**src/rtl/mvm_pkg.sv**
```systemverilog
// Widths and helpers shared across the MVM engine stages.
package mvm_pkg;

  localparam int IWIDTH_DEF     = 32;
  localparam int OWIDTH_DEF     = 32;
  localparam int CTRL_DELAY_DEF = 3;
  localparam int FIFO_DEPTH_DEF = 16;

  // Count width is one bit wider than the pointers so that "full" can be represented.
  function automatic int fifo_cnt_w(input int depth);
    return $clog2(depth) + 1;
  endfunction

  localparam int FIFO_CNT_W = fifo_cnt_w(FIFO_DEPTH_DEF);

  typedef enum logic [1:0] {
    FILL_EMPTY,
    FILL_PARTIAL,
    FILL_FULL
  } fill_e;

endpackage

```
**src/rtl/result_fifo.sv**
```systemverilog
// Circular result FIFO with valid/ready drain and sticky drop flag.
//   state        | meaning
//   FILL_EMPTY   | count == 0, head invalid, o_data forced to 0
//   FILL_PARTIAL | 0 < count < DEPTH
//   FILL_FULL    | count == DEPTH, push accepted only alongside a pop
module result_fifo
  import mvm_pkg::*;
#(
  parameter int WIDTH = 32,
  parameter int DEPTH = 16
) (
  input  logic                         clk,
  input  logic                         rst,
  input  logic                         i_push,
  input  logic [WIDTH-1:0]             i_data,
  input  logic                         i_ready,
  output logic [WIDTH-1:0]             o_data,
  output logic                         o_valid,
  output logic [fifo_cnt_w(DEPTH)-1:0] o_count,
  output logic                         o_overflow
);

  localparam int AW = $clog2(DEPTH);
  localparam int CW = fifo_cnt_w(DEPTH);

  logic [WIDTH-1:0] r_mem [DEPTH];
  logic [AW-1:0]    r_wptr;
  logic [AW-1:0]    r_rptr;
  logic [CW-1:0]    r_count;
  logic             r_overflow;

  fill_e w_fill;
  logic  w_pop;
  logic  w_push_ok;

  always_comb begin
    w_fill = FILL_PARTIAL;
    if (r_count == '0)
      w_fill = FILL_EMPTY;
    else if (r_count == CW'(DEPTH))
      w_fill = FILL_FULL;
  end

  assign w_pop     = (w_fill != FILL_EMPTY) & i_ready;
  assign w_push_ok = i_push & ((w_fill != FILL_FULL) | w_pop);

  always_ff @(posedge clk) begin
    if (rst) begin
      r_wptr     <= '0;
      r_rptr     <= '0;
      r_count    <= '0;
      r_overflow <= 1'b0;
    end else begin
      if (w_push_ok)
        r_wptr <= r_wptr + AW'(1);
      if (w_pop)
        r_rptr <= r_rptr + AW'(1);
      case ({w_push_ok, w_pop})
        2'b10:   r_count <= r_count + CW'(1);
        2'b01:   r_count <= r_count - CW'(1);
        default: r_count <= r_count;
      endcase
      if (i_push && !w_push_ok)
        r_overflow <= 1'b1;
    end
  end

  // Storage is not reset; the head is masked while empty instead.
  always_ff @(posedge clk) begin
    if (w_push_ok)
      r_mem[r_wptr] <= i_data;
  end

  assign o_valid    = (w_fill != FILL_EMPTY);
  assign o_data     = o_valid ? r_mem[r_rptr] : '0;
  assign o_count    = r_count;
  assign o_overflow = r_overflow;

endmodule

```
**src/rtl/accum_lane.sv**
```systemverilog
// Per-lane row accumulator: aligns the control stream to the datapath, sums partials, queues row results.
module accum_lane
  import mvm_pkg::*;
#(
  parameter int IWIDTH     = IWIDTH_DEF,
  parameter int OWIDTH     = OWIDTH_DEF,
  parameter int CTRL_DELAY = CTRL_DELAY_DEF,
  parameter int FIFO_DEPTH = FIFO_DEPTH_DEF
) (
  input  logic                     clk,
  input  logic                     rst,
  input  logic                     ivalid,
  input  logic                     accum_first,
  input  logic                     accum_last,
  input  logic signed [IWIDTH-1:0] idata,
  output logic signed [OWIDTH-1:0] odata,
  output logic                     ovalid,
  input  logic                     oready,
  output logic                     busy,
  output logic                     overflow
);

  logic [CTRL_DELAY-1:0]    r_dv;
  logic [CTRL_DELAY-1:0]    r_df;
  logic [CTRL_DELAY-1:0]    r_dl;
  logic signed [OWIDTH-1:0] r_acc;

  logic                             w_dv;
  logic                             w_df;
  logic                             w_dl;
  logic signed [OWIDTH-1:0]         w_ext;
  logic signed [OWIDTH-1:0]         w_acc_next;
  logic [fifo_cnt_w(FIFO_DEPTH)-1:0] w_count;

  assign w_dv = r_dv[CTRL_DELAY-1];
  assign w_df = r_df[CTRL_DELAY-1];
  assign w_dl = r_dl[CTRL_DELAY-1];

  assign w_ext      = OWIDTH'(idata);
  assign w_acc_next = w_df ? w_ext : r_acc + w_ext;

  always_ff @(posedge clk) begin
    if (rst) begin
      r_dv  <= '0;
      r_df  <= '0;
      r_dl  <= '0;
      r_acc <= '0;
    end else begin
      r_dv[0] <= ivalid;
      r_df[0] <= accum_first;
      r_dl[0] <= accum_last;
      for (int i = 1; i < CTRL_DELAY; i++) begin
        r_dv[i] <= r_dv[i-1];
        r_df[i] <= r_df[i-1];
        r_dl[i] <= r_dl[i-1];
      end
      // A continuation word without a preceding first simply builds on the stale sum.
      if (w_dv)
        r_acc <= w_acc_next;
    end
  end

  result_fifo #(
    .WIDTH (OWIDTH),
    .DEPTH (FIFO_DEPTH)
  ) u_fifo (
    .clk        (clk),
    .rst        (rst),
    .i_push     (w_dv & w_dl),
    .i_data     (w_acc_next),
    .i_ready    (oready),
    .o_data     (odata),
    .o_valid    (ovalid),
    .o_count    (w_count),
    .o_overflow (overflow)
  );

  assign busy = (|r_dv) | (w_count != '0);

endmodule
```
**config.mk**
```make
export PLATFORM = ihp-sg13g2
export DESIGN_NAME = accum_lane
export DESIGN_NICKNAME = d
export VERILOG_FILES = /design/src/rtl/mvm_pkg.sv /design/src/rtl/result_fifo.sv /design/src/rtl/accum_lane.sv
export SDC_FILE = /design/constraint.sdc
export NUM_CORES = 1
export LEC_CHECK = 0
export BUFFER_PORTS_ARGS = -buffer_cell sg13g2_buf_1
export CAP_MARGIN = 10
export CORE_ASPECT_RATIO = 1.4
export CORE_MARGIN = 20
export CORE_UTILIZATION = 40
export CTS_BUF_LIST = sg13g2_buf_16
export DETAILED_ROUTE_END_ITERATION = 8
export GPL_TIMING_DRIVEN = 0
export PLACE_DENSITY = 0.67
export SLEW_MARGIN = 20
export SYNTH_ARGS = -nofsm -noshare
export SYNTH_HDL_FRONTEND = slang
export SYNTH_SLANG_ARGS = --single-unit
export TNS_END_PERCENT = 20
```
**constraint.sdc**
```tcl
create_clock -name clk -period 2.4 [get_ports clk]
set_input_delay 0 -clock clk [delete_from_list [all_inputs] [get_ports clk]]
set_output_delay 0 -clock clk [all_outputs]
set_load 0.03 [all_outputs]
```
# Word-level counts from Yosys, hierarchy flattened
# Memory sizes are Yosys's and may differ from the RTL's. A register that Yosys moved wholly into a read port is not among the register bits.
# Cells that the tools add are included.
[totals] ram_bits=512 output_inout_bits=35 n_memories=1 wordCells=39 register_bits=55
[memory_table] memory="u_fifo.r_mem" depth=16 word_bits=32 rd=1 rd_clocked_by_memory_dff=1 wr=1 line="result_fifo.sv:26" rtl="logic [WIDTH-1:0] r_mem [DEPTH];"
[classes] reduce_logical=7 addsub=5 mux=9 eq_ne=4 n_bitwise=5
[ops] cell="two-way mux 32 bit" n=2
[ops] cell="adder 32 bit" n=1
[ops] cell="one-hot mux 5 bit (2 select lines)" n=1
[ops] cell="adder 4 x 1 -> 4 bit, second input constant" n=2
[ops] cell="two-way mux 4 bit" n=2
[ops] cell="adder 5 x 1 -> 5 bit, second input constant" n=1
[ops] cell="equality test 5 bit, second input constant" n=1
[ops] cell="logical NOT 5 bit" n=1
[ops] cell="nonzero test 5 bit" n=1
[ops] cell="subtractor 5 x 1 -> 5 bit, second input constant" n=1
[ops] cell="two-way mux 2 bit" n=2
[ops] cell="nonzero test 2 bit" n=2
[ops] cell="AND 1 bit" n=3
[ops] cell="OR reduction 3 bit" n=1
[ops] cell="equality test 2 x 1 -> 1 bit, second input constant" n=1
[ops] cell="equality test 2 bit, second input constant" n=1
[ops] cell="two-way mux 1 bit" n=2
[ops] cell="inequality test 2 bit, second input constant" n=1
[ops] cell="OR 1 bit" n=2
[ops] cell="logical AND 1 bit" n=1
[ops] cell="logical NOT 1 bit" n=1

# Depth between registers and ports, before layout
# Gate-level depths: netlist of run 1.
[logic_depth] depth_word=9 mapped_depth=21 depth_no_buf=14

# By module
# A second synthesis of run 1 with hierarchy kept.
[hier_totals] cells_unflattened=2105 area_unflattened_um2=51699.0
[modules_own_cells] mod="result_fifo" cells_each=1607 n_inst=1 seq_area_each_um2=25964.1 area_per_inst_um2=45278.4
[modules_own_cells] mod="accum_lane" cells_each=498 n_inst=1 seq_area_each_um2=2008.5 area_per_inst_um2=6420.7

# Least setup slack after synthesis of run 1
# Ideal clock, no wire load.
[synth_timing] path_kind="reg2reg" from="register r_acc[1]" to="memory u_fifo.r_mem[3][30]" arrival_time_ps=2395 setup_time_ps=130 path_stages_with_launch=22 setup_slack_ps=-125 synth_period_minus_slack_ps=2525 t_required_ps=2270 cell_sequence="dfrbpq_1 buf_8 a22oi_1 o21ai_1 buf_4 a21oi_2 o21ai_1 nand4_1 a221oi_1 buf_8 a221oi_1 o21ai_1 buf_8 a22oi_1 or3_1 buf_8 o21ai_1 nor4_2 xor2_1 buf_8 buf_16 o21ai_1"
[synth_via] elab_chain_cells=2
[synth_lines] element="start, declared" line="accum_lane.sv:26" rtl="logic signed [OWIDTH-1:0] r_acc;"
[synth_lines] element="start signal, assigned" line="accum_lane.sv:59" rtl="r_acc <= w_acc_next;"
[synth_lines] element="adder 32 bit" line="accum_lane.sv:40" rtl="assign w_acc_next = w_df ? w_ext : r_acc + w_ext;"
[synth_lines] element="two-way mux 32 bit" line="accum_lane.sv:40"
[synth_lines] element="end, declared" line="result_fifo.sv:26"
# Every way passes these cells.

# Final worst setup path of run 1
[layout_timing] from="register r_acc[6]" to="memory u_fifo.r_mem[3][30]"
# Same word-level chain as after synthesis.

==> results.toml, run 1 <==
[logic_synthesis]
synth.area.mux_share_pct = 11.67
synthTopCellsByCount = "dfrbpq_1 (571), nand2_1 (465), o21ai_1 (437), buf_1 (249), nor2_1 (237)"
yosysMostFrequentCell = "dfrbpq_1"
syn_area_um2 = 51160
yosys-top-cells-area = "dfrbpq_1 (55%), mux4_1 (11%), o21ai_1 (7.7%), nand2_1 (6.6%), buf_1 (3.5%)"
synthSimpleGateAreaFrac_pct = 13.34
synth-main-ff-cell = "dfrbpq_1"
synth_top_area_share_pct = 54.68
synthXorXnorAreaFrac_pct = 2.071
synth_compound_area_share_pct = 11.77
avgSynthCellArea_um2 = 19.10
synth-seq-cells = 571
synth_cells = 2678
synth_comb_area_leader = "simple AND/OR/NAND/NOR gates"
ys_seq_area_share_pct = 54.68
post-synth-top-area-cell = "dfrbpq_1"
yosys_warnings = 1
synthDistinctLibCells = 43

[sta]
fin_crit_sh_pct = 120.0
drv_fanout = 1
setup_viol = 155
whs_ns = 0.05829
hold_viol = 0
fmax_ghz = 0.3473
relSlewSlack_pct = 75.30
rsz0062_at_grt = "yes"
min_period_ns = 2.879
worst_pin_slew_ns = 0.6194
maxSlewViolCount = 0
fin_skew_ns = 0.007654
worst_slack_ns = -0.4791
tns_ns = -36.77

[detailed_routing]
ant_nets = 0
vias_per_cell = 6.362
wl_um = 129100
routed-via-count = 23190
dr.pass1.iters = 5
drc = 0
routed-wl-metal3_um = 51430
metal4_wirelength_um = 10450
routed.top_layer = "Metal5"
wl_metal2_um = 67200
wl_per_cell_um = 35.43
drt-initial-drc-count = 1752

[hold_path]
hold_class = "primary input to register"

[cts]
cts_buffers = 89
clock_path_buffers = 3
cts_sinks = 571
cts_tree = "done"
root_buffer = "buf_16"
path_clk_slew_ns = 0.03
cts_max_level = 4
clock_latency_ns = 0.34

[setup_path]
worstPathMaxFanout = 8
required_ns = 2.59
cp-start-kind = "register"
crit_type = "register to register"
cp-end-kind = "register"
worstPathArrival_ns = 3.07

[finish]
diodes = 0
fin_util_pct = 49.79
final_nets = 3676
fillers = 7014
drive_above_1_share_pct = 8.368
area_growth_pct = 23.28

[place]
place_hpwl_um = 102200
port-buffer-count = 49
gp_congestion = 0.4823

[die]
initial_core_util_pct = 40.38
dieHeight_um = 463.2
tap_cells = 0
num_rows = 111
coreArea_um2 = 126700
boundaryPins = 73
die_w_um = 342.3
dieArea_um2 = 158500

[grt]
antenna_found_initial = 0
grt_pass1_vias = 22540
grt_max_degree = 17
grtUsageTotal_pct = 10.44
grt_pass1_wl_um = 184500
grt_overflow = 0

[power_and_ir_drop]
power_leakage_nw = 4371
powerDensity_nw_per_um2 = 366.3
ir_drop_uv = 8284

[run]
drv_cap = 0

[status]
violations = "fanout limit, setup timing"
outcome = "finished, violations left"
stage by stage:
step | total power [mW] | instances | setup WS (ns) | cell area [um^2]
floorplan | 13.78 | 3248 | -0.1250 | 55300
global placement | 13.99 | 3297 | -0.7305 | 55650
detailed placement | 14.05 | 3497 | -0.9826 | 57100
CTS | 23.02 | 3640 | -0.5298 | 62770
global route | 23.50 | 3645 | -0.6845 | 63070
finish | 23.10 | 3645 | -0.4791 | 63070
layout make-up:
class                      count  area, um^2  share of cell area [%]
sequential                   571       27980                   44.37
inverter                      33       196.0                  0.3107
tie                          571        4144                   6.571
timing repair buffer         310        2921                   4.632
buffer                       301        3315                   5.256
clock buffer                  98        4445                   7.048
multi-input combinational   1761       20070                   31.81
critical path: stages (launching register included):
cell and delay [ns]:
dfrbpq_2 0.20, xnor2_1 0.11, nor4_2 0.14, a22oi_1 0.11, o21ai_1 0.10, buf_2 0.11
nand4_1 0.12, buf_4 0.11, a221oi_1 0.18, buf_8 0.13, a221oi_1 0.07, o21ai_1 0.15
buf_8 0.11, a22oi_1 0.11, or3_1 0.19, buf_8 0.09, o21ai_1 0.12, nor4_2 0.06
xor2_1 0.14, buf_8 0.12, buf_16 0.07, buf_16 0.07, o21ai_1 0.11
what timing repair did:
action / CTS / global route
resized for setup: 157 / 52
setup endpoints to repair: 339 / 450
endpoints found under the hold margin: 40 / 0
hold buffers: 13 / 0
pin swaps: 34 / 32
setup buffers: 39 / 13
cloned: 0 / 0
layer usage:
layer	vias to the layer above	GRT usage (%)
Metal1	11170	-
Metal2	11080	26.86
Metal3	932	14.94
Metal4	9	1.258
Metal5	-	0
where the power goes:
| group | total, mW | switching, mW | internal, mW |
|---|---|---|---|
| Sequential | 13.0 | 0.0333 | 13.0 |
| Combinational | 1.12 | 0.635 | 0.487 |
| Clock | 8.93 | 3.00 | 5.93 |
state kept, by name, summed over array words and instances, names as in the netlist, named ones only:
name,cells
u_fifo.r_mem,512
r_acc,32
u_fifo.o_count,5
u_fifo.r_rptr,4
u_fifo.r_wptr,4
r_df,3
r_dl,3
r_dv,3
u_fifo.o_overflow,1
path summary, 6_finish.rpt:
| check | startpoint | endpoint | slack (ns) | depth (start not counted) |
|---|---|---|---|---|
| worst max-delay path | r_acc[6]$_SDFFE_PP0P_ | u_fifo.r_mem[3][30]$_DFFE_PP_ | -0.48 | 22 |
| worst min-delay path | idata[31] | r_acc[31]$_SDFFE_PP0P_ | 0.06 | 4 |
| worst max register to register | r_acc[6]$_SDFFE_PP0P_ | u_fifo.r_mem[3][30]$_DFFE_PP_ | -0.48 | 22 |
| worst min register to register | r_dl[1]$_SDFF_PP0_ | r_dl[2]$_SDFF_PP0_ | 0.25 | 1 |
cell families after synthesis:
logic type	Yosys count
xor gates and xnor gates	73
buffers and inverters	345
AOI/OAI and AO/OA	649
and+or+nand+nor	875
other	1
muxes	164
DFF	571
cell usage in the layout (no fill, tap or decap), types with 5 or more instances in the layout:
| cell | netlist | final |
|---|---|---|
| nor2_1 | 237 | 230 |
| mux4_1 | 150 | 150 |
| dfrbpq_1 | 571 | 565 |
| and3_1 | 10 | 10 |
| nor2_2 | 1 | 8 |
| xor2_1 | 17 | 17 |
| o21ai_1 | 437 | 437 |
| nand2_1 | 465 | 463 |
| xnor2_1 | 56 | 56 |
| and2_1 | 42 | 42 |
| nand4_1 | 10 | 10 |
| a21oi_1 | 179 | 164 |
| buf_1 | 249 | 449 |
| a21o_1 | 8 | 8 |
| dlygate4sd3_1 | 0 | 13 |
| nor4_2 | 1 | 5 |
| nor3_2 | 1 | 5 |
| nand3_1 | 26 | 26 |
| or2_1 | 7 | 7 |
| a21oi_2 | 4 | 19 |
| or3_1 | 5 | 5 |
| inv_1 | 28 | 28 |
| buf_16 | 7 | 110 |
| a221oi_1 | 12 | 12 |
| dfrbpq_2 | 0 | 6 |
| buf_8 | 29 | 61 |
| buf_2 | 17 | 59 |
| mux2_1 | 14 | 14 |
| a22oi_1 | 9 | 9 |
| nor2b_1 | 17 | 16 |
| nand2b_1 | 12 | 12 |
| buf_4 | 9 | 16 |
| nor3_1 | 21 | 17 |
| tiehi | 1 | 571 |
(Power assumes the default switching activity.)
==> run 2, diff against run 1 <==
Settings changed: CORE_ASPECT_RATIO 1.4 to not set, CORE_UTILIZATION 40 to 50, PLACE_DENSITY 0.67 to 0.79, TNS_END_PERCENT 20 to 10.
==> run 2 against run 1 <==
The run still ends with fanout limit, setup timing unresolved. Highest routed layer unchanged. First-iteration DRC count is 11% lower. Die area decreased by 18%. Global-route usage increased by 1.9 points. Fmax shrank 3.5%. Largest power group unchanged. Clock skew grew 0.00098 ns. Cell count down 0.14%. Count of clock-buffer cells in the layout is the same. Via count down 0.59%.
==> results.toml, run 2 (same netlist as run 1, synthesis figures left out) <==
[status]
outcome = "finished, violations left"
violations = "fanout limit, setup timing"

[sta]
drv_fanout = 1
tns_ns = -53.36
setup_viol = 181
rsz0062_at_grt = "yes"
worst_slack_ns = -0.5820
fin_skew_ns = 0.008637
fmax_ghz = 0.3353
maxSlewViolCount = 0
worst_pin_slew_ns = 0.6307
min_period_ns = 2.982
fin_crit_sh_pct = 124.3
relSlewSlack_pct = 74.84
hold_viol = 0

[detailed_routing]
routed-via-count = 23050
ant_nets = 0
wl_per_cell_um = 34.19
wl_metal2_um = 59450
dr.pass1.iters = 5
metal4_wirelength_um = 7877
routed-wl-metal3_um = 56720
vias_per_cell = 6.333
wl_um = 124500
drt-initial-drc-count = 1566
drc = 0

[run]
drv_cap = 0

[setup_path]
worstPathMaxFanout = 8
cp-end-kind = "register"
required_ns = 2.58
crit_type = "register to register"
worstPathArrival_ns = 3.16
cp-start-kind = "register"
startpoint = "r_acc[1]$_SDFFE_PP0P_"
worstReg2RegStart = "r_acc[1]$_SDFFE_PP0P_"

[place]
place_ws_ns = -0.9185
gp_congestion = 0.4899
port-buffer-count = 49
place_hpwl_um = 95020
place_area_um2 = 57100

[die]
coreArea_um2 = 100300
initial_core_util_pct = 51.01
tap_cells = 0
dieArea_um2 = 129500
die_w_um = 359.9
num_rows = 83
boundaryPins = 73
dieHeight_um = 359.9

[hold_path]
worstHoldStart = "rst"
hold_class = "primary input to register"

[grt]
grt_pass1_wl_um = 179600
antenna_found_initial = 0
grt_max_degree = 17
grtUsageTotal_pct = 12.34
grt_pass1_vias = 22730
grt_overflow = 0

[cts]
cts_max_level = 4
path_clk_slew_ns = 0.03
clock_path_buffers = 3
clock_latency_ns = 0.34
cts_tree = "done"
cts_sinks = 571
root_buffer = "buf_16"
cts_buffers = 89

[power_and_ir_drop]
power_mw = 23.07
powerDensity_nw_per_um2 = 366.1
power_leakage_nw = 2775
ir_drop_uv = 6844

[finish]
regMostFlops = "u_fifo.r_mem"
final_cell_mix = "tiehi (571), dfrbpq_1 (569), nand2_1 (464), buf_1 (449), o21ai_1 (437)"
final_area_um2 = 63020
final_nets = 3671
largest_reg_flops = 512
drive_above_1_share_pct = 7.885
final_common_cell = "tiehi"
area_growth_pct = 23.18
diodes = 0
==> run 2: cell types whose count changed in the layout (fill, tap and decap cells not counted), moves of 5 or more <==
cell	previous run	this run
nor2_1	230	235
nor2_2	8	3
buf_8	61	54
buf_4	16	25
buf_2	59	49
==> run 2: layout make-up <==
type                            count  area [um^2]
Clock buffer                       98         4445
Timing Repair Buffer              298         2832
Tie cell                          571         4144
Multi-Input combinational cell   1761        20010
Inverter                           33        196.0
Buffer                            308         3415
Sequential cell                   571        27980
Fill cell                        4717        37280
==> run 2: critical path, stage by stage, from the launching register on <==
cell,delay (ns)
dfrbpq_2,0.19
a22oi_1,0.09
o21ai_1,0.12
buf_4,0.14
a21oi_2,0.06
o21ai_1,0.18
nand4_1,0.17
buf_2,0.12
a221oi_1,0.23
buf_8,0.15
a221oi_1,0.07
o21ai_1,0.16
buf_8,0.12
nand4_1,0.12
buf_1,0.11
and3_1,0.09
buf_8,0.08
a21oi_2,0.07
nor3_2,0.04
xnor2_1,0.14
buf_8,0.11
buf_16,0.08
buf_16,0.08
o21ai_1,0.12
==> run 2: worst paths after layout <==
| kind | endpoint | slack (ns) | cells past startpoint |
|---|---|---|---|
| min reg2reg | r_dl[2]$_SDFF_PP0_ | 0.26 | 1 |
| min | r_acc[16]$_SDFFE_PP0P_ | 0.05 | 3 |
| max | u_fifo.r_mem[5][29]$_DFFE_PP_ | -0.58 | 23 |
| max reg2reg | u_fifo.r_mem[5][29]$_DFFE_PP_ | -0.58 | 23 |
==> run 2: layer usage <==
layer   part of all wire, %  vias up  track usage [%]
Metal5                 0.33        -          0.09557
Metal2                   48    10910            28.99
Metal4                  6.3       23           0.6772
Metal3                   46      977            20.41
Metal1                    -    11150                -
==> run 2: power by group <==
group	total, mW	internal, mW	switching, mW
Clock	8.87	5.92	2.95
Combinational	1.15	0.494	0.659
Sequential	13.0	13.0	0.0317
Total	23.1	19.4	3.64
==> run 2: timing repair <==
item	in CTS	in global routing
pin swaps	36	32
setup endpoints to repair	318	393
hold endpoints to repair	32	4
gates resized for setup	138	52
hold buffers	11	2
setup buffers	26	10
==> run 2: through the flow <==
| step | std cells | hold WS, ns | utilization (%) |
|---|---|---|---|
| CTS | 3630 | 0.005966 | 62.40 |
| detailed placement | 3497 | 0.1473 | 56.93 |
| global route | 3640 | 0.03004 | 62.83 |
| floorplan | 3248 | 0.09013 | - |
| finish | 3640 | 0.05049 | 62.83 |
| global placement | 3297 | 0.1478 | 55.49 |
==> run 3, diff against run 2 <==
Settings changed: CTS_CLUSTER_SIZE set to 5, REMOVE_ABC_BUFFERS set to 1.
==> run 3 against run 2 <==
The run still ends with fanout limit, setup timing unresolved. Combinational power fell by 8%. Critical endpoint is now u_fifo.r_mem[3][29]$_DFFE_PP_. Flip-flop and latch count stayed put. Total power is 25% higher. Sequential share of layout area is 1.5 points lower. Largest cell class unchanged. Sequential power is essentially flat.
==> results.toml, run 3 (same netlist as run 1, synthesis figures left out) <==
[cts]
cts_tree = "done"
path_clk_slew_ns = 0.02
cts_max_level = 5
cts_sinks = 571
clock_latency_ns = 0.39
root_buffer = "buf_16"
clock_path_buffers = 4
cts_buffers = 164

[place]
dp.cells = 3342
port-buffer-count = 72
place_hpwl_um = 84780
gp_congestion = 0.4838

[die]
dieHeight_um = 359.9
boundaryPins = 73
dieArea_um2 = 129500
die_w_um = 359.9
tap_cells = 0
coreArea_um2 = 100300
num_rows = 83
initial_core_util_pct = 51.01

[status]
violations = "fanout limit, setup timing"
outcome = "finished, violations left"

[finish]
final_nets = 3632
instances_no_fill = 3607
drive_above_1_share_pct = 10.15
final_common_cell = "tiehi"
diodes = 0
area_growth_pct = 27.44
regMostFlops = "u_fifo.r_mem"
final_cell_mix = "tiehi (571), dfrbpq_1 (568), nand2_1 (464), o21ai_1 (437), buf_1 (344)"
largest_reg_flops = 512

[sta]
rsz0062_at_grt = "yes"
min_period_ns = 2.974
hold_viol = 0
setup_viol = 187
worst_pin_slew_ns = 0.4832
whs_ns = 0.02621
worst_slack_ns = -0.5739
tns_ns = -56.74
fin_skew_ns = 0.01755
relSlewSlack_pct = 80.73
maxSlewViolCount = 0
drv_fanout = 1
fmax_ghz = 0.3363
fin_crit_sh_pct = 123.9

[grt]
grt_pass1_wl_um = 186200
grt_max_degree = 17
grt_pass1_vias = 23260
antenna_found_initial = 2
grtUsageTotal_pct = 12.64
grt_overflow = 0

[setup_path]
cp-end-kind = "register"
cp-start-kind = "register"
required_ns = 2.65
crit_type = "register to register"
worstPathArrival_ns = 3.23
worstPathMaxFanout = 5

[power_and_ir_drop]
ir_drop_uv = 22720
power_mw = 28.85
powerDensity_nw_per_um2 = 442.5
power_leakage_nw = 2766

[detailed_routing]
routed-via-count = 23640
drt-initial-drc-count = 1945
ant_nets = 0
dr.pass1.iters = 5
wl_um = 128300
vias_per_cell = 6.553
drc = 0
wl_per_cell_um = 35.56

[run]
drv_cap = 0

[hold_path]
hold_class = "primary input to register"
run 3: final cells by class:
cell class                      instances  area, um^2
Clock buffer                          177        8029
Clock inverter                          2       16.33
Fill cell                            4296       35100
Inverter                               33       197.8
Multi-Input combinational cell       1761       20070
Sequential cell                       571       27980
Tie cell                              571        4144
Timing Repair Buffer                  492        4766
run 3: critical path, stage by stage, from the launching register on:
cell	delay, ns
dfrbpq_1	0.22
or2_1	0.12
nand4_1	0.19
nor4_2	0.18
a221oi_1	0.11
buf_2	0.15
and2_1	0.09
a221oi_1	0.13
buf_2	0.12
buf_2	0.09
a221oi_1	0.08
o21ai_1	0.12
buf_2	0.13
nand4_1	0.19
nand3_1	0.18
buf_2	0.12
nor3_2	0.03
nor3_2	0.10
xnor2_1	0.12
buf_4	0.15
buf_2	0.09
buf_8	0.07
o21ai_1	0.07
run 3: timing repair:
| item | in CTS | in global routing |
|---|---|---|
| hold endpoints to repair | 32 | 0 |
| setup buffers | 68 | 12 |
| resized for setup | 136 | 108 |
| pin swaps | 42 | 38 |
| endpoints found under the setup margin | 420 | 406 |
| hold buffers | 20 | 0 |
run 3: worst paths after layout:
check | from | to | slack (ns) | depth (start not counted)
max | r_acc[19]$_SDFFE_PP0P_ | u_fifo.r_mem[3][29]$_DFFE_PP_ | -0.57 | 22
min | rst | r_dv[2]$_SDFF_PP0_ | 0.03 | 3
max reg2reg | r_acc[19]$_SDFFE_PP0P_ | u_fifo.r_mem[3][29]$_DFFE_PP_ | -0.57 | 22
min reg2reg | r_dl[0]$_SDFF_PP0_ | r_dl[1]$_SDFF_PP0_ | 0.25 | 1
run 3: per-layer routing:
layer	global-route usage [%]	vias up	wire length, um
Metal3	19.28	1321	53220
Metal4	1.423	37	11450
Metal2	30.97	11200	62850
Metal1	-	11080	-
Metal5	0.1195	-	738
run 3: report_power, final:
group	internal [mW]	switching (mW)
clock	10.7	4.02
sequential	13.0	0.0444
combinational	0.434	0.623
total	24.2	4.69
run 3: through the flow:
step / util, % / area (um^2) / worst slack, ns
global route: 65.01 / 65200 / -0.7540
detailed placement: 54.97 / 55130 / -1.718
floorplan: - / 52190 / -2.114
finish: 65.01 / 65200 / -0.5739
global placement: 52.55 / 52710 / -3.927
CTS: 64.47 / 64660 / -0.4367
